===== src/rtl/memory.sv =====
// Memory stage of the RV32I pipeline, between Execute and Writeback.
// Holds one instruction, runs its load/store over a req/ack data bus
// (byte/half lane alignment, sign/zero extension), stalls upstream while
// the access is pending, and registers the completed result into Writeback.
// Bus handshake: dmem_req stays high with stable addr/we/be/wdata until the
// first cycle dmem_ack is high; that cycle completes the access, and ack may
// arrive in the same cycle req first rises.
module memory #(
    parameter int XLEN = 32
) (
    input  logic            clk,
    input  logic            rst_n,
    input  logic            execute_valid,
    input  logic [4:0]      execute_rd,
    input  logic            execute_rd_wr_en,
    input  logic [XLEN-1:0] execute_rd_wr_data,
    input  logic            execute_mem_rd_en,
    input  logic            execute_mem_wr_en,
    input  logic [2:0]      execute_mem_funct3,
    input  logic [XLEN-1:0] execute_mem_wr_data,
    input  logic            trap_flush,
    output logic            memory_stall,
    output logic            memory_clk_en,
    output logic [4:0]      memory_rd,
    output logic            memory_rd_wr_en,
    output logic [XLEN-1:0] memory_rd_wr_data,
    output logic            memory_rd_valid,
    output logic            memory_misaligned,
    output logic            dmem_req,
    output logic            dmem_we,
    output logic [XLEN-1:0] dmem_addr,
    output logic [3:0]      dmem_be,
    output logic [XLEN-1:0] dmem_wdata,
    input  logic            dmem_ack,
    input  logic [XLEN-1:0] dmem_rdata,
    output logic            writeback_valid,
    output logic [4:0]      writeback_rd,
    output logic            writeback_rd_wr_en,
    output logic [XLEN-1:0] writeback_rd_wr_data
);

    typedef enum logic [1:0] {
        ST_EMPTY = 2'd0,
        ST_HOLD  = 2'd1,
        ST_DRAIN = 2'd2
    } state_t;

    state_t          state;
    logic [4:0]      rd_q;
    logic            rd_wr_en_q;
    logic [XLEN-1:0] result_q;
    logic            mem_rd_en_q;
    logic            mem_wr_en_q;
    logic [2:0]      funct3_q;
    logic [XLEN-1:0] store_data_q;

    logic            hold;
    logic            drain;
    logic            mem_op;
    logic [1:0]      off;
    logic            width_misaligned;
    logic            access_misaligned;
    logic            load_done;
    logic [XLEN-1:0] rdata_shifted;
    logic [XLEN-1:0] load_data;
    logic [3:0]      be_raw;

    assign hold   = (state == ST_HOLD);
    assign drain  = (state == ST_DRAIN);
    assign mem_op = mem_rd_en_q | mem_wr_en_q;
    assign off    = result_q[1:0];

    // Halfword needs an even offset, word needs offset 0; bytes never fault.
    assign width_misaligned  = ((funct3_q[1:0] == 2'b01) & off[0]) |
                               ((funct3_q[1:0] == 2'b10) & (off != 2'b00));
    assign access_misaligned = hold & mem_op & width_misaligned;

    // A drained (flushed) access keeps requesting until the bus answers.
    assign dmem_req     = (hold & mem_op & ~width_misaligned) | drain;
    assign memory_stall = dmem_req & ~dmem_ack;

    assign dmem_we    = dmem_req & mem_wr_en_q;
    assign dmem_addr  = {result_q[XLEN-1:2], 2'b00};
    assign dmem_wdata = store_data_q << {off, 3'b000};
    assign dmem_be    = dmem_req ? be_raw : 4'b0000;

    // Byte-enable pattern: loads fetch the whole word, stores mark their lanes.
    always_comb begin
        be_raw = 4'b1111;
        if (mem_wr_en_q) begin
            case (funct3_q[1:0])
                2'b00:   be_raw = 4'b0001 << off;
                2'b01:   be_raw = 4'b0011 << off;
                default: be_raw = 4'b1111;
            endcase
        end
    end

    assign rdata_shifted = dmem_rdata >> {off, 3'b000};

    // Load extension by funct3; unknown encodings behave as LW.
    always_comb begin
        case (funct3_q)
            3'b000:  load_data = {{24{rdata_shifted[7]}},  rdata_shifted[7:0]};
            3'b001:  load_data = {{16{rdata_shifted[15]}}, rdata_shifted[15:0]};
            3'b100:  load_data = {24'd0, rdata_shifted[7:0]};
            3'b101:  load_data = {16'd0, rdata_shifted[15:0]};
            default: load_data = dmem_rdata;
        endcase
    end

    assign load_done = hold & mem_rd_en_q & ~width_misaligned & dmem_ack;

    assign memory_clk_en     = hold;
    assign memory_rd         = rd_q;
    assign memory_rd_wr_en   = hold & rd_wr_en_q & (rd_q != 5'd0) & ~access_misaligned;
    assign memory_rd_wr_data = load_done ? load_data : result_q;
    assign memory_rd_valid   = hold & (~mem_rd_en_q | access_misaligned | dmem_ack);
    assign memory_misaligned = access_misaligned;

    // Stage FSM: capture from Execute, complete into Writeback, flush/drain.
    always_ff @(posedge clk) begin
        if (!rst_n) begin
            state                <= ST_EMPTY;
            rd_q                 <= 5'd0;
            rd_wr_en_q           <= 1'b0;
            result_q             <= '0;
            mem_rd_en_q          <= 1'b0;
            mem_wr_en_q          <= 1'b0;
            funct3_q             <= 3'd0;
            store_data_q         <= '0;
            writeback_valid      <= 1'b0;
            writeback_rd         <= 5'd0;
            writeback_rd_wr_en   <= 1'b0;
            writeback_rd_wr_data <= '0;
        end else begin
            writeback_valid <= 1'b0;
            if (hold && trap_flush) begin
                // Flush beats completion; an outstanding access must still finish.
                state <= memory_stall ? ST_DRAIN : ST_EMPTY;
            end else if (!memory_stall) begin
                if (hold) begin
                    writeback_valid      <= 1'b1;
                    writeback_rd         <= rd_q;
                    writeback_rd_wr_en   <= rd_wr_en_q & ~access_misaligned & (rd_q != 5'd0);
                    writeback_rd_wr_data <= memory_rd_wr_data;
                end
                state        <= execute_valid ? ST_HOLD : ST_EMPTY;
                rd_q         <= execute_rd;
                rd_wr_en_q   <= execute_rd_wr_en;
                result_q     <= execute_rd_wr_data;
                mem_rd_en_q  <= execute_mem_rd_en;
                mem_wr_en_q  <= execute_mem_wr_en;
                funct3_q     <= execute_mem_funct3;
                store_data_q <= execute_mem_wr_data;
            end
        end
    end

endmodule


===== config.mk =====
export PLATFORM = asap7
export DESIGN_NAME = memory
export DESIGN_NICKNAME = d
export VERILOG_FILES = /design/src/rtl/memory.sv
export SDC_FILE = /design/constraint.sdc
export NUM_CORES = 1
export LEC_CHECK = 0
export ABC_CLOCK_PERIOD_IN_PS = 660
export BUFFER_PORTS_ARGS = -buffer_cell BUFx2_ASAP7_75t_R
export CAP_MARGIN = 20
export CORE_AREA = 1 1 15.6 15.8
export CORNER = WC
export CTS_BUF_LIST = BUFx4_ASAP7_75t_R BUFx8_ASAP7_75t_R
export CTS_CLUSTER_SIZE = 40
export DETAILED_ROUTE_END_ITERATION = 6
export DIE_AREA = 0 0 16.6 16.8
export PLACE_DENSITY = 0.84
export SYNTH_ARGS = -nofsm -noshare
export SYNTH_HDL_FRONTEND = slang
export SYNTH_SLANG_ARGS = --single-unit

===== constraint.sdc =====
# times in ps, capacitances in fF
create_clock -name clk -period 660 [get_ports clk]
set_input_delay 33 -clock clk [delete_from_list [all_inputs] [get_ports clk]]
set_output_delay 33 -clock clk [all_outputs]
set_load 5 [all_outputs]

==> results of run 1 <==
==> layout by cell type (no fill, tap or decap), drive strengths merged <==
master,synthesis,routed
BUF,211,468
NAND2,139,139
INV,109,119
DFFHQN,116,116
OA211,113,113
AND2,39,39
AO21,26,26
AND3,25,25
OA21,24,24
AO32,18,18
AO22,16,16
AO221,16,16
OAI21,15,15
NOR2,8,8
OA22,6,6
OR3,5,5
OR4,4,4
AND4,4,4
OAI22,3,3
AOI211,2,2
TIELO,1,2
OR2,2,2
AOI221,1,1
AO211,1,1
NAND3,1,1
AOI21,1,1
==> final cells by class <==
class / instances / area, sq um / area share [%]
Multi-Input combinational cell: 469 / 48.6 / 38.1
Sequential cell: 116 / 33.9 / 26.5
Inverter: 109 / 4.81 / 3.77
Tap cell: 108 / 3.15 / 2.46
Clock buffer: 21 / 3.46 / 2.70
Clock inverter: 10 / 0.700 / 0.548
Tie cell: 2 / 0.0875 / 0.0685
Timing Repair Buffer: 447 / 33.0 / 25.9
==> per-stage QoR <==
stage / cell area [sq um] / hold WS (ps) / total power, mW / cells
after floorplan: 104 / 46.8 / 0.317 / 907
after global placement: 111 / 74.6 / 0.335 / 1083
after detailed placement: 111 / 75.9 / 0.336 / 1083
after CTS: 127 / 1.38 / 0.493 / 1274
after global routing: 128 / 1.72 / 0.507 / 1282
final: 128 / 8.43 / 0.495 / 1282
==> state kept, by name, summed over array words and instances, names as in the netlist <==
signal                cells
funct3_q                  3
mem_rd_en_q               1
mem_wr_en_q               1
memory_rd                 5
rd_wr_en_q                1
result_q                 32
state                     2
store_data_q             32
writeback_rd              5
writeback_rd_wr_data     32
writeback_rd_wr_en        1
writeback_valid           1
==> per-layer routing <==
layer  track usage, %  vias up  share of wire, %
M4               4.03      177                12
M6                  0        0                 0
M3               24.6      761                48
M1                  -     3417                 -
M5               4.84        2               6.3
M7                  0        -                 0
M2               25.6     4710                34
==> cell families (layout without fill, tap and decap cells) <==
logic type,count (synthesis),count (layout),share of synthesized area [%]
AOI/OAI and AO/OA,242,242,27.3
and+or+nand+nor,227,227,19.3
DFF,116,116,32.5
other,1,2,0.0421
buffers and inverters,320,587,20.7
==> worst min path at each step <==
stage / from / endpoint / slack [ps] / cells after the start
final: dmem_rdata[18] / writeback_rd_wr_data[18] / 8 / 3
after global routing: dmem_rdata[20] / writeback_rd_wr_data[20] / 2 / 3
after CTS: dmem_rdata[31] / writeback_rd_wr_data[31] / 1 / 3
after detailed placement: execute_rd_wr_data[16] / result_q[16] / 76 / 3
after global placement: execute_rd_wr_data[16] / result_q[16] / 75 / 3
after floorplan: execute_rd_wr_data[16] / result_q[16] / 47 / 2
==> tightest hold or removal path: stages <==
cell	delay [ps]
BUFx2	28
AO221x1	45
AO32x1	37
==> report_power, final <==
part	total, mW	internal (mW)	leakage [nW]	switching (mW)
Sequential	0.188	0.178	325	0.0101
Clock	0.148	0.0825	74.3	0.0650
Combinational	0.159	0.0699	1190	0.0876
Total	0.495	0.330	1590	0.163
==> what timing repair did <==
item	4_1_cts	5_1_grt
endpoints found under the hold margin	83	2
setup buffers	1	6
hold buffers	159	2
setup endpoints to repair	18	18
gates resized for setup	3	5
==> out/metrics.csv, run 1 <==
metric;value;unit
clock period minus final worst setup slack;630;ps
CP bufs+invs;4;
Post-Route Skew;6.82;ps
Setup violations, final;0;
cell taking the most area after synthesis;DFFHQNx1;
total congestion overflow after global routing;0;
Peak supply drop;1480;uV
proportion of synthesized chip area in sequential cells;32.5;%
cell leakage power;1590;nW
number of DRC markers in iteration 0;253;
number of storage elements in the synthesis netlist;116;
CP Max Fanout;12;
worst setup path startpoint;state[1];
starting density of the core;49.1;%
ratio of cells with drive above 1 in the final layout;57.2;%
library cell contributing the largest single delay on the critical path;DFFHQNx1;
Area growth, synth to finish;23.0;%
PnR worst setup slack;30.1;ps
proportion of synthesized flip-flops having asynchronous set or reset;0;%
ANT cells;0;
global-route wire length before repair;4300;um
clock insertion delay at the later pin of the skew report;113;ps
CTS tree;done;
number of global-route vias before repair;8247;
overall routed net length;2850;um
kind of launch point of the worst setup path;flip-flop;
buffers from clock root to sink, at most;2;
sort of element at the end of the critical path;output port;
synthesized area;104;sq um
kind of cell adding the most delay to the critical path;buffers and inverters;
leading post-synthesis cells by instance count;BUFx2 (145), NAND2x1 (139), DFFHQNx1 (116);
number of max-slew violations in the final report;0;
Sink Count;116;
reg2reg path depth;7;
deepest level of the CTS H-tree;4;
power density over the cells;3870;nW/um^2
mean instance size in the synthesized netlist;0.115;sq um
FILL cells;1026;
Critical Path, Cell by Cell;INVx1 -> OR4x1 -> AO221x2 -> BUFx2 -> OR4x1 -> OAI21x1 -> INVx1 -> BUFx2;
share of the clock period used by the worst path after layout;95.4;%
vertical die dimension;16.8;um
achievable frequency;1590;MHz
Reg-to-Reg Start;result_q[1];
ratio of routed vias to standard cells;7.07;
GRT Util Overall;12.1;%
number of clock buffers inserted by TritonCTS;17;
global placement routability congestion;0.590;
length of the first detailed-routing pass in iterations;3;
class of the tightest hold or removal check;input port to flip-flop;
unrepaired setup endpoints after global routing;no;
end of the critical path;memory_rd_wr_data[15];
row cnt;54;
critical setup path kind;flip-flop to output port;
detail-routed net length per standard cell;2.22;um
half-perimeter wire length of the detailed placement result;2020;um
die area;279;sq um
M2 WL;960;um
total vias in the final route;9067;
Cell variety after synth;31;
number of violations of the max-capacitance limit;0;
critical path data arrival time;597;ps
count of nets after finishing;1274;
DRC violations left;0;
slew at the pin closest to its max-slew limit;266;ps
ranking of synthesized cells by area;DFFHQNx1 (33%), OA211x2 (13%), NAND2x1 (12%);
Fin. Hold Viols;0;
Worst Setup Slack post-DPL;53.8;ps
proportion of netlist area held by the largest area contributor;32.5;%
number of nets still failing antenna checks after routing;0;
M4 Wirelength;345;um
clock-pin slew of the registers on the worst-case setup and hold paths;23;ps
longest individual stage delay on the worst path;92;ps
horizontal extent of the die;16.6;um
instance count on the critical path;8;
core outline area;212;sq um
minimum setup slack among reg-to-reg paths;51;ps
reg2reg end;result_q[11];
Rel. slew slack;16.8;%
maximum number of pins on one net before global-route repair;61;
final core occ;60.3;%
CTS root buf;BUFx4;
dominant cell by count in the synthesized netlist;BUFx2;
CP required;627;ps
number of port buffers;260;
result of the run;complete, no violations;
cell count after synthesis;906;
number of top-level pins;263;
number of warning messages in the yosys log;1;
routed wire length on M3;1370;um
setup_tns;0;ps
most used flip-flop cell after synthesis;DFFHQNx1;
Power figures use the tool's default switching activity.
==> run 2: changes to the inputs <==
Settings changed: BUFFER_PORTS_ARGS -buffer_cell BUFx2_ASAP7_75t_R to default, CORE_AREA 1 1 15.6 15.8 to 1 1 18.4 18.6, DIE_AREA 0 0 16.6 16.8 to 0 0 19.4 19.6, DONT_BUFFER_PORTS from default to 1, PLACE_DENSITY 0.84 to 0.57.
==> run 2 against run 1 <==
Count of clock-buffer cells in the layout is 2 higher. Clock power is 7% higher. Largest power group unchanged. Critical endpoint is now memory_rd_wr_data[27]. Sequential power hardly changed. Setup slack better by 1.6 ps.
==> out/metrics.csv, run 2 (synthesis gave the netlist of run 1 again) <==
metric;value;unit;change
CP Max Fanout;21;;was 12
Area growth, synth to finish;13.8;%;was 23.0%
slew at the pin closest to its max-slew limit;285;ps;was 266 ps
number of global-route vias before repair;7053;;was 8247
cell count after placement;848;;was 1083
Critical Path, Cell by Cell;INVx1 -> BUFx5 -> AND4x1 -> AO22x1 -> AOI211x1 -> BUFx3 -> OAI21x1 -> AND2x2;;was INVx1 -> OR4x1 -> AO221x2 -> BUFx2 -> OR4x1 -> OAI21x1 -> INVx1 -> BUFx2
area of placed instances;92.9;sq um;was 111 sq um
starting density of the core;34.7;%;was 49.1%
Post-Route Skew;9.32;ps;was 6.82 ps
critical path data arrival time;595;ps;was 597 ps
Fin. Hold Viols;0;;unchanged
buffers from clock root to sink, at most;2;;unchanged
portion of total power attributed to combinational logic;29.3;%;was 32.1%
row cnt;64;;was 54
kind of cell adding the most delay to the critical path;buffers and inverters;;unchanged
post-route cell area;118;sq um;was 128 sq um
number of top-level pins;263;;unchanged
sort of element at the end of the critical path;output port;;unchanged
DRC violations left;0;;unchanged
global placement routability congestion;0.593;;was 0.590
die area;380;sq um;was 279 sq um
vertical die dimension;19.6;um;was 16.8 um
number of violations of the max-capacitance limit;0;;unchanged
maximum number of pins on one net before global-route repair;103;;was 61
clock-pin slew of the registers on the worst-case setup and hold paths;24;ps;was 23 ps
total congestion overflow after global routing;0;;unchanged
Sw Pwr;160;uW;was 163 uW
CTS root buf;BUFx4;;unchanged
most common cell after layout, fill and taps aside;BUFx2;;unchanged
Rel. slew slack;10.9;%;was 16.8%
Peak supply drop;1350;uV;was 1480 uV
number of max-slew violations in the final report;0;;unchanged
share of total power in sequential cells;38.4;%;was 38.1%
longest individual stage delay on the worst path;115;ps;was 92 ps
critical setup path kind;flip-flop to output port;;unchanged
detail-routed net length per standard cell;2.59;um;was 2.22 um
cell-internal power;329;uW;was 330 uW
overall routed net length;3000;um;was 2850 um
number of nets still failing antenna checks after routing;0;;unchanged
total vias in the final route;8412;;was 9067
share of the clock period used by the worst path after layout;95.2;%;was 95.4%
result of the run;complete, no violations;;unchanged
most frequent cells in the layout;BUFx2 (294), NAND2x1 (138), OA211x2 (113), DFFHQNx1 (113), INVx1 (107);;was BUFx2 (438), NAND2x1 (139), OA211x2 (113), DFFHQNx1 (112), INVx1 (107)
Sink Count;116;;unchanged
clock share of power;32.3;%;was 29.8%
half-perimeter wire length of the detailed placement result;2080;um;was 2020 um
Setup violations, final;0;;unchanged
Layout Cells excl Fill;1158;;was 1282
ANT cells;0;;unchanged
ratio of cells with drive above 1 in the final layout;51.4;%;was 57.2%
length of the first detailed-routing pass in iterations;4;;was 3
core outline area;300;sq um;was 212 sq um
unrepaired setup endpoints after global routing;no;;unchanged
clock insertion delay at the later pin of the skew report;118;ps;was 113 ps
achievable frequency;1590;MHz;about the same
leading registers by flop count;result_q (32), store_data_q (32), writeback_rd_wr_data (32);;unchanged
global-route wire length before repair;4190;um;was 4300 um
count of nets after finishing;1130;;was 1274
library cell contributing the largest single delay on the critical path;DFFHQNx2;;was DFFHQNx1
number of DRC markers in iteration 0;242;;was 253
cell leakage power;1410;nW;was 1590 nW
power density over the cells;4150;nW/um^2;was 3870 nW/um^2
clock period minus final worst setup slack;628;ps;was 630 ps
ratio of routed vias to standard cells;7.26;;was 7.07
setup_tns;0;ps;unchanged
switching part of the total;32.6;%;was 32.9%
kind of launch point of the worst setup path;flip-flop;;unchanged
CP bufs+invs;3;;was 4
CP required;627;ps;about the same
GRT Util Overall;9.08;%;was 12.1%
horizontal extent of the die;19.4;um;was 16.6 um
number of port buffers;0;;was 260
class of the tightest hold or removal check;input port to flip-flop;;unchanged
number of clock buffers inserted by TritonCTS;17;;unchanged
deepest level of the CTS H-tree;4;;unchanged
CTS tree;done;;unchanged
==> run 2: cell types whose count changed in the layout (fill, tap and decap cells not counted), moves of 2 or more <==
| cell | delta |
|---|---|
| BUFx3 | +2 |
| BUFx8 | +4 |
| BUFx2 | -144 |
| BUFx6f | -3 |
| INVx3 | -2 |
==> run 2: layout make-up <==
| type | count | area [sq um] |
|---|---|---|
| flip-flops and latches | 116 | 33.9 |
| tie cells | 2 | 0.0875 |
| clock buffers | 23 | 3.88 |
| repair buffers | 303 | 22.5 |
| inverters | 109 | 4.80 |
| multi-input cells | 469 | 48.8 |
| fillers | 1441 | 181 |
| well taps | 128 | 3.73 |
| clock inverters | 8 | 0.598 |
==> run 2: repair_timing <==
| action | in CTS | in global routing |
|---|---|---|
| endpoints found under the setup margin | 31 | 24 |
| endpoints found under the hold margin | 115 | 90 |
| setup buffers | 3 | 6 |
| hold buffers | 177 | 93 |
==> run 2: per-stage QoR <==
stage	setup slack [ps]	utilization (%)	hold WS, ps	total power [mW]
after global placement	74.6	31.0	47.4	0.308
final	31.7	39.5	7.84	0.491
after CTS	0.634	37.0	-34.4	0.484
after global routing	4.00	39.5	0.0502	0.505
after detailed placement	74.1	31.0	48.1	0.308
after floorplan	137	-	46.8	0.317
==> run 2: layer usage <==
layer	track usage [%]	routed length, um	vias up
M1	-	-	3129
M2	19.5	1090	4426
M3	16.5	1370	707
M4	5.36	410	150
M5	3.31	139	0
M6	0	0	0
M7	0	0	-
==> run 2: final timing paths <==
path | slack (ps) | to | startpoint | depth (start not counted)
max | 32 | memory_rd_wr_data[27] | result_q[0] | 8
min | 8 | writeback_rd_wr_data[18] | dmem_rdata[18] | 3
max reg2reg | 46 | store_data_q[29] | result_q[1] | 8
min reg2reg | 105 | writeback_rd_wr_data[16] | writeback_rd_wr_data[16] | 2
==> run 2: power groups by stage <==
stage	combinational, mW	sequential, mW	clock (mW)
after floorplan	0.126	0.191	0
after global placement	0.113	0.194	0
after detailed placement	0.113	0.194	0
after CTS	0.135	0.189	0.161
after global routing	0.150	0.189	0.166
final	0.144	0.188	0.158
==> run 2: worst reg2reg max path: cells and delay by family, from the launching register on <==
family,cells,stage delay (ps)
simple gates,3,238
compound gates,3,145
flops,1,126
buf+inv,2,86
==> run 3: changes to the inputs <==
Settings changed: PLACE_DENSITY 0.57 to 0.53.
==> run 3 against run 2 <==
Final cell count down 0.43%. Combinational power about the same. Setup slack better by 15 ps. Critical path type unchanged. Largest cell class unchanged. Largest power group unchanged.
==> out/metrics.csv, run 3 (synthesis gave the netlist of run 1 again) <==
metric;value;unit;change
unrepaired setup endpoints after global routing;no;;unchanged
number of violations of the max-capacitance limit;0;;unchanged
reg2reg path depth;8;;unchanged
cell-internal power;324;uW;was 329 uW
worst setup path startpoint;result_q[1];;was result_q[0]
CP bufs+invs;3;;unchanged
FILL cells;1548;;was 1441
number of max-slew violations in the final report;0;;unchanged
Peak supply drop;1290;uV;was 1350 uV
leading registers by flop count;result_q (32), store_data_q (32), writeback_rd_wr_data (32);;unchanged
global placement routability congestion;0.590;;was 0.593
detail-routed net length per standard cell;2.56;um;was 2.59 um
core outline area;300;sq um;unchanged
CTS root buf;BUFx4;;unchanged
global-route wire length before repair;4140;um;was 4190 um
ratio of routed vias to standard cells;7.13;;was 7.26
half-perimeter wire length of the detailed placement result;2090;um;was 2080 um
vertical die dimension;19.6;um;unchanged
critical path data arrival time;580;ps;was 595 ps
overall routed net length;2960;um;was 3000 um
cell leakage power;1410;nW;about the same
most frequent cells in the layout;BUFx2 (291), NAND2x1 (139), OA211x2 (113), DFFHQNx1 (113), INVx1 (106);;was BUFx2 (294), NAND2x1 (138), OA211x2 (113), DFFHQNx1 (113), INVx1 (107)
maximum number of pins on one net before global-route repair;103;;unchanged
total congestion overflow after global routing;0;;unchanged
Critical Path, Cell by Cell;INVx2 -> BUFx2 -> AO21x1 -> AO22x1 -> AOI211x1 -> BUFx6f -> OAI21x1 -> AND2x2;;was INVx1 -> BUFx5 -> AND4x1 -> AO22x1 -> AOI211x1 -> BUFx3 -> OAI21x1 -> AND2x2
Area growth, synth to finish;13.4;%;was 13.8%
Sink Count;116;;unchanged
clock-pin slew of the registers on the worst-case setup and hold paths;24;ps;about the same
class of the tightest hold or removal check;input port to flip-flop;;unchanged
CTS tree;done;;unchanged
cell count after placement;854;;was 848
deepest level of the CTS H-tree;4;;unchanged
total vias in the final route;8217;;was 8412
row cnt;64;;unchanged
instance count on the critical path;8;;unchanged
kind of cell adding the most delay to the critical path;buffers and inverters;;unchanged
library cell contributing the largest single delay on the critical path;DFFHQNx3;;was DFFHQNx2
CP Max Fanout;10;;was 21
Reg-to-Reg Start;result_q[1];;unchanged
longest individual stage delay on the worst path;123;ps;was 115 ps
result of the run;complete, no violations;;unchanged
slew at the pin closest to its max-slew limit;240;ps;was 285 ps
achievable frequency;1630;MHz;was 1590 MHz
depth of the worst hold-timing path;4;;was 3
number of port buffers;0;;unchanged
horizontal extent of the die;19.4;um;unchanged
number of top-level pins;263;;unchanged
number of DRC markers in iteration 0;227;;was 242
switching part of the total;33.7;%;was 32.6%
clock period minus final worst setup slack;613;ps;was 628 ps
clock share of power;32.8;%;was 32.3%
area of the multi-input gates;48.6;sq um;was 48.8 sq um
Rel. slew slack;25.1;%;was 10.9%
end of the critical path;memory_rd_wr_data[27];;unchanged
ANT cells;0;;unchanged
ratio of cells with drive above 1 in the final layout;51.0;%;was 51.4%
share of the clock period used by the worst path after layout;92.9;%;was 95.2%
length of the first detailed-routing pass in iterations;4;;unchanged
most common cell after layout, fill and taps aside;BUFx2;;unchanged
portion of total power attributed to combinational logic;28.9;%;was 29.3%
CP required;627;ps;about the same
power density over the cells;4170;nW/um^2;was 4150 nW/um^2
Layout Cells excl Fill;1153;;was 1158
area used by sequential logic in the layout;33.9;sq um;unchanged
starting density of the core;34.7;%;unchanged
buffers from clock root to sink, at most;2;;unchanged
critical setup path kind;flip-flop to output port;;unchanged
kind of launch point of the worst setup path;flip-flop;;unchanged
reg2reg end;store_data_q[1];;was store_data_q[29]
Fin. Hold Viols;0;;unchanged
number of clock buffers inserted by TritonCTS;17;;unchanged
count of nets after finishing;1125;;was 1130
hold path start;dmem_rdata[15];;was dmem_rdata[18]
clock insertion delay at the later pin of the skew report;116;ps;was 118 ps
sort of element at the end of the critical path;output port;;unchanged
die area;380;sq um;unchanged
Sw Pwr;166;uW;was 160 uW
GRT Util Overall;8.89;%;was 9.08%
DRC violations left;0;;unchanged
Post-Route Skew;7.51;ps;was 9.32 ps
number of global-route vias before repair;7234;;was 7053
setup_tns;0;ps;unchanged
number of nets still failing antenna checks after routing;0;;unchanged
minimum setup slack among reg-to-reg paths;72;ps;was 46 ps
share of total power in sequential cells;38.3;%;was 38.4%
Setup violations, final;0;;unchanged
## run 3: cell count changes in the layout (fill, tap and decap cells not counted), sizes merged
cell  change
BUF       -7
INV       +2
## run 3: how the worst min path moves through the flow
stage | endpoint
floorplan | result_q[16]
global placement | result_q[16]
detailed placement | result_q[16]
CTS | writeback_rd_wr_data[19]
global route | writeback_rd_wr_data[15]
finish | writeback_rd_wr_data[15]
## run 3: area by class of cell
| class | instances | area share [%] |
|---|---|---|
| timing repair buffer | 298 | 18.8 |
| sequential | 116 | 28.8 |
| inverter | 109 | 4.08 |
| clock inverter | 10 | 0.767 |
| tie | 2 | 0.0742 |
| multi-input combinational | 469 | 41.3 |
| tap | 128 | 3.17 |
| clock buffer | 21 | 3.06 |
## run 3: per-layer routing
layer  wire length, um  share of wire, %  up-vias  track usage [%]
M2                1160                39     4376             19.6
M5                 192               6.5        2             4.15
M4                 263               8.9      169             3.73
M3                1340                45      551             16.3
M6                   0                 0        0                0
M7                   0                 0        -                0
M1                   -                 -     3119                -
## run 3: repair_timing
item,4_1_cts,5_1_grt
hold buffers,179,84
endpoints found under the hold margin,116,82
pin swaps,0,1
setup buffers,1,4
endpoints found under the setup margin,18,16
## run 3: tightest hold or removal path: stages
cell and delay (ps):
AND2x2 23, OR4x1 26, OAI21x1 16, OAI22x1 17
## run 3: per-stage QoR
step	instance area (sq um)	setup slack, ps	util [%]	hold slack (ps)	power, mW
floorplan	104	137	-	46.8	0.317
global placement	93.4	74.4	31.2	47.4	0.309
detailed placement	93.4	67.7	31.2	47.9	0.309
CTS	111	2.10	37.2	-31.2	0.487
global route	118	16.0	39.3	0.0342	0.506
finish	118	47.0	39.3	6.26	0.491
## run 3: power by group through the flow
stage	Combinational, mW	Clock [mW]	Sequential, mW
global placement	0.115	0	0.194
global route	0.148	0.169	0.189
CTS	0.135	0.164	0.188
detailed placement	0.115	0	0.194
floorplan	0.126	0	0.191
finish	0.142	0.161	0.188
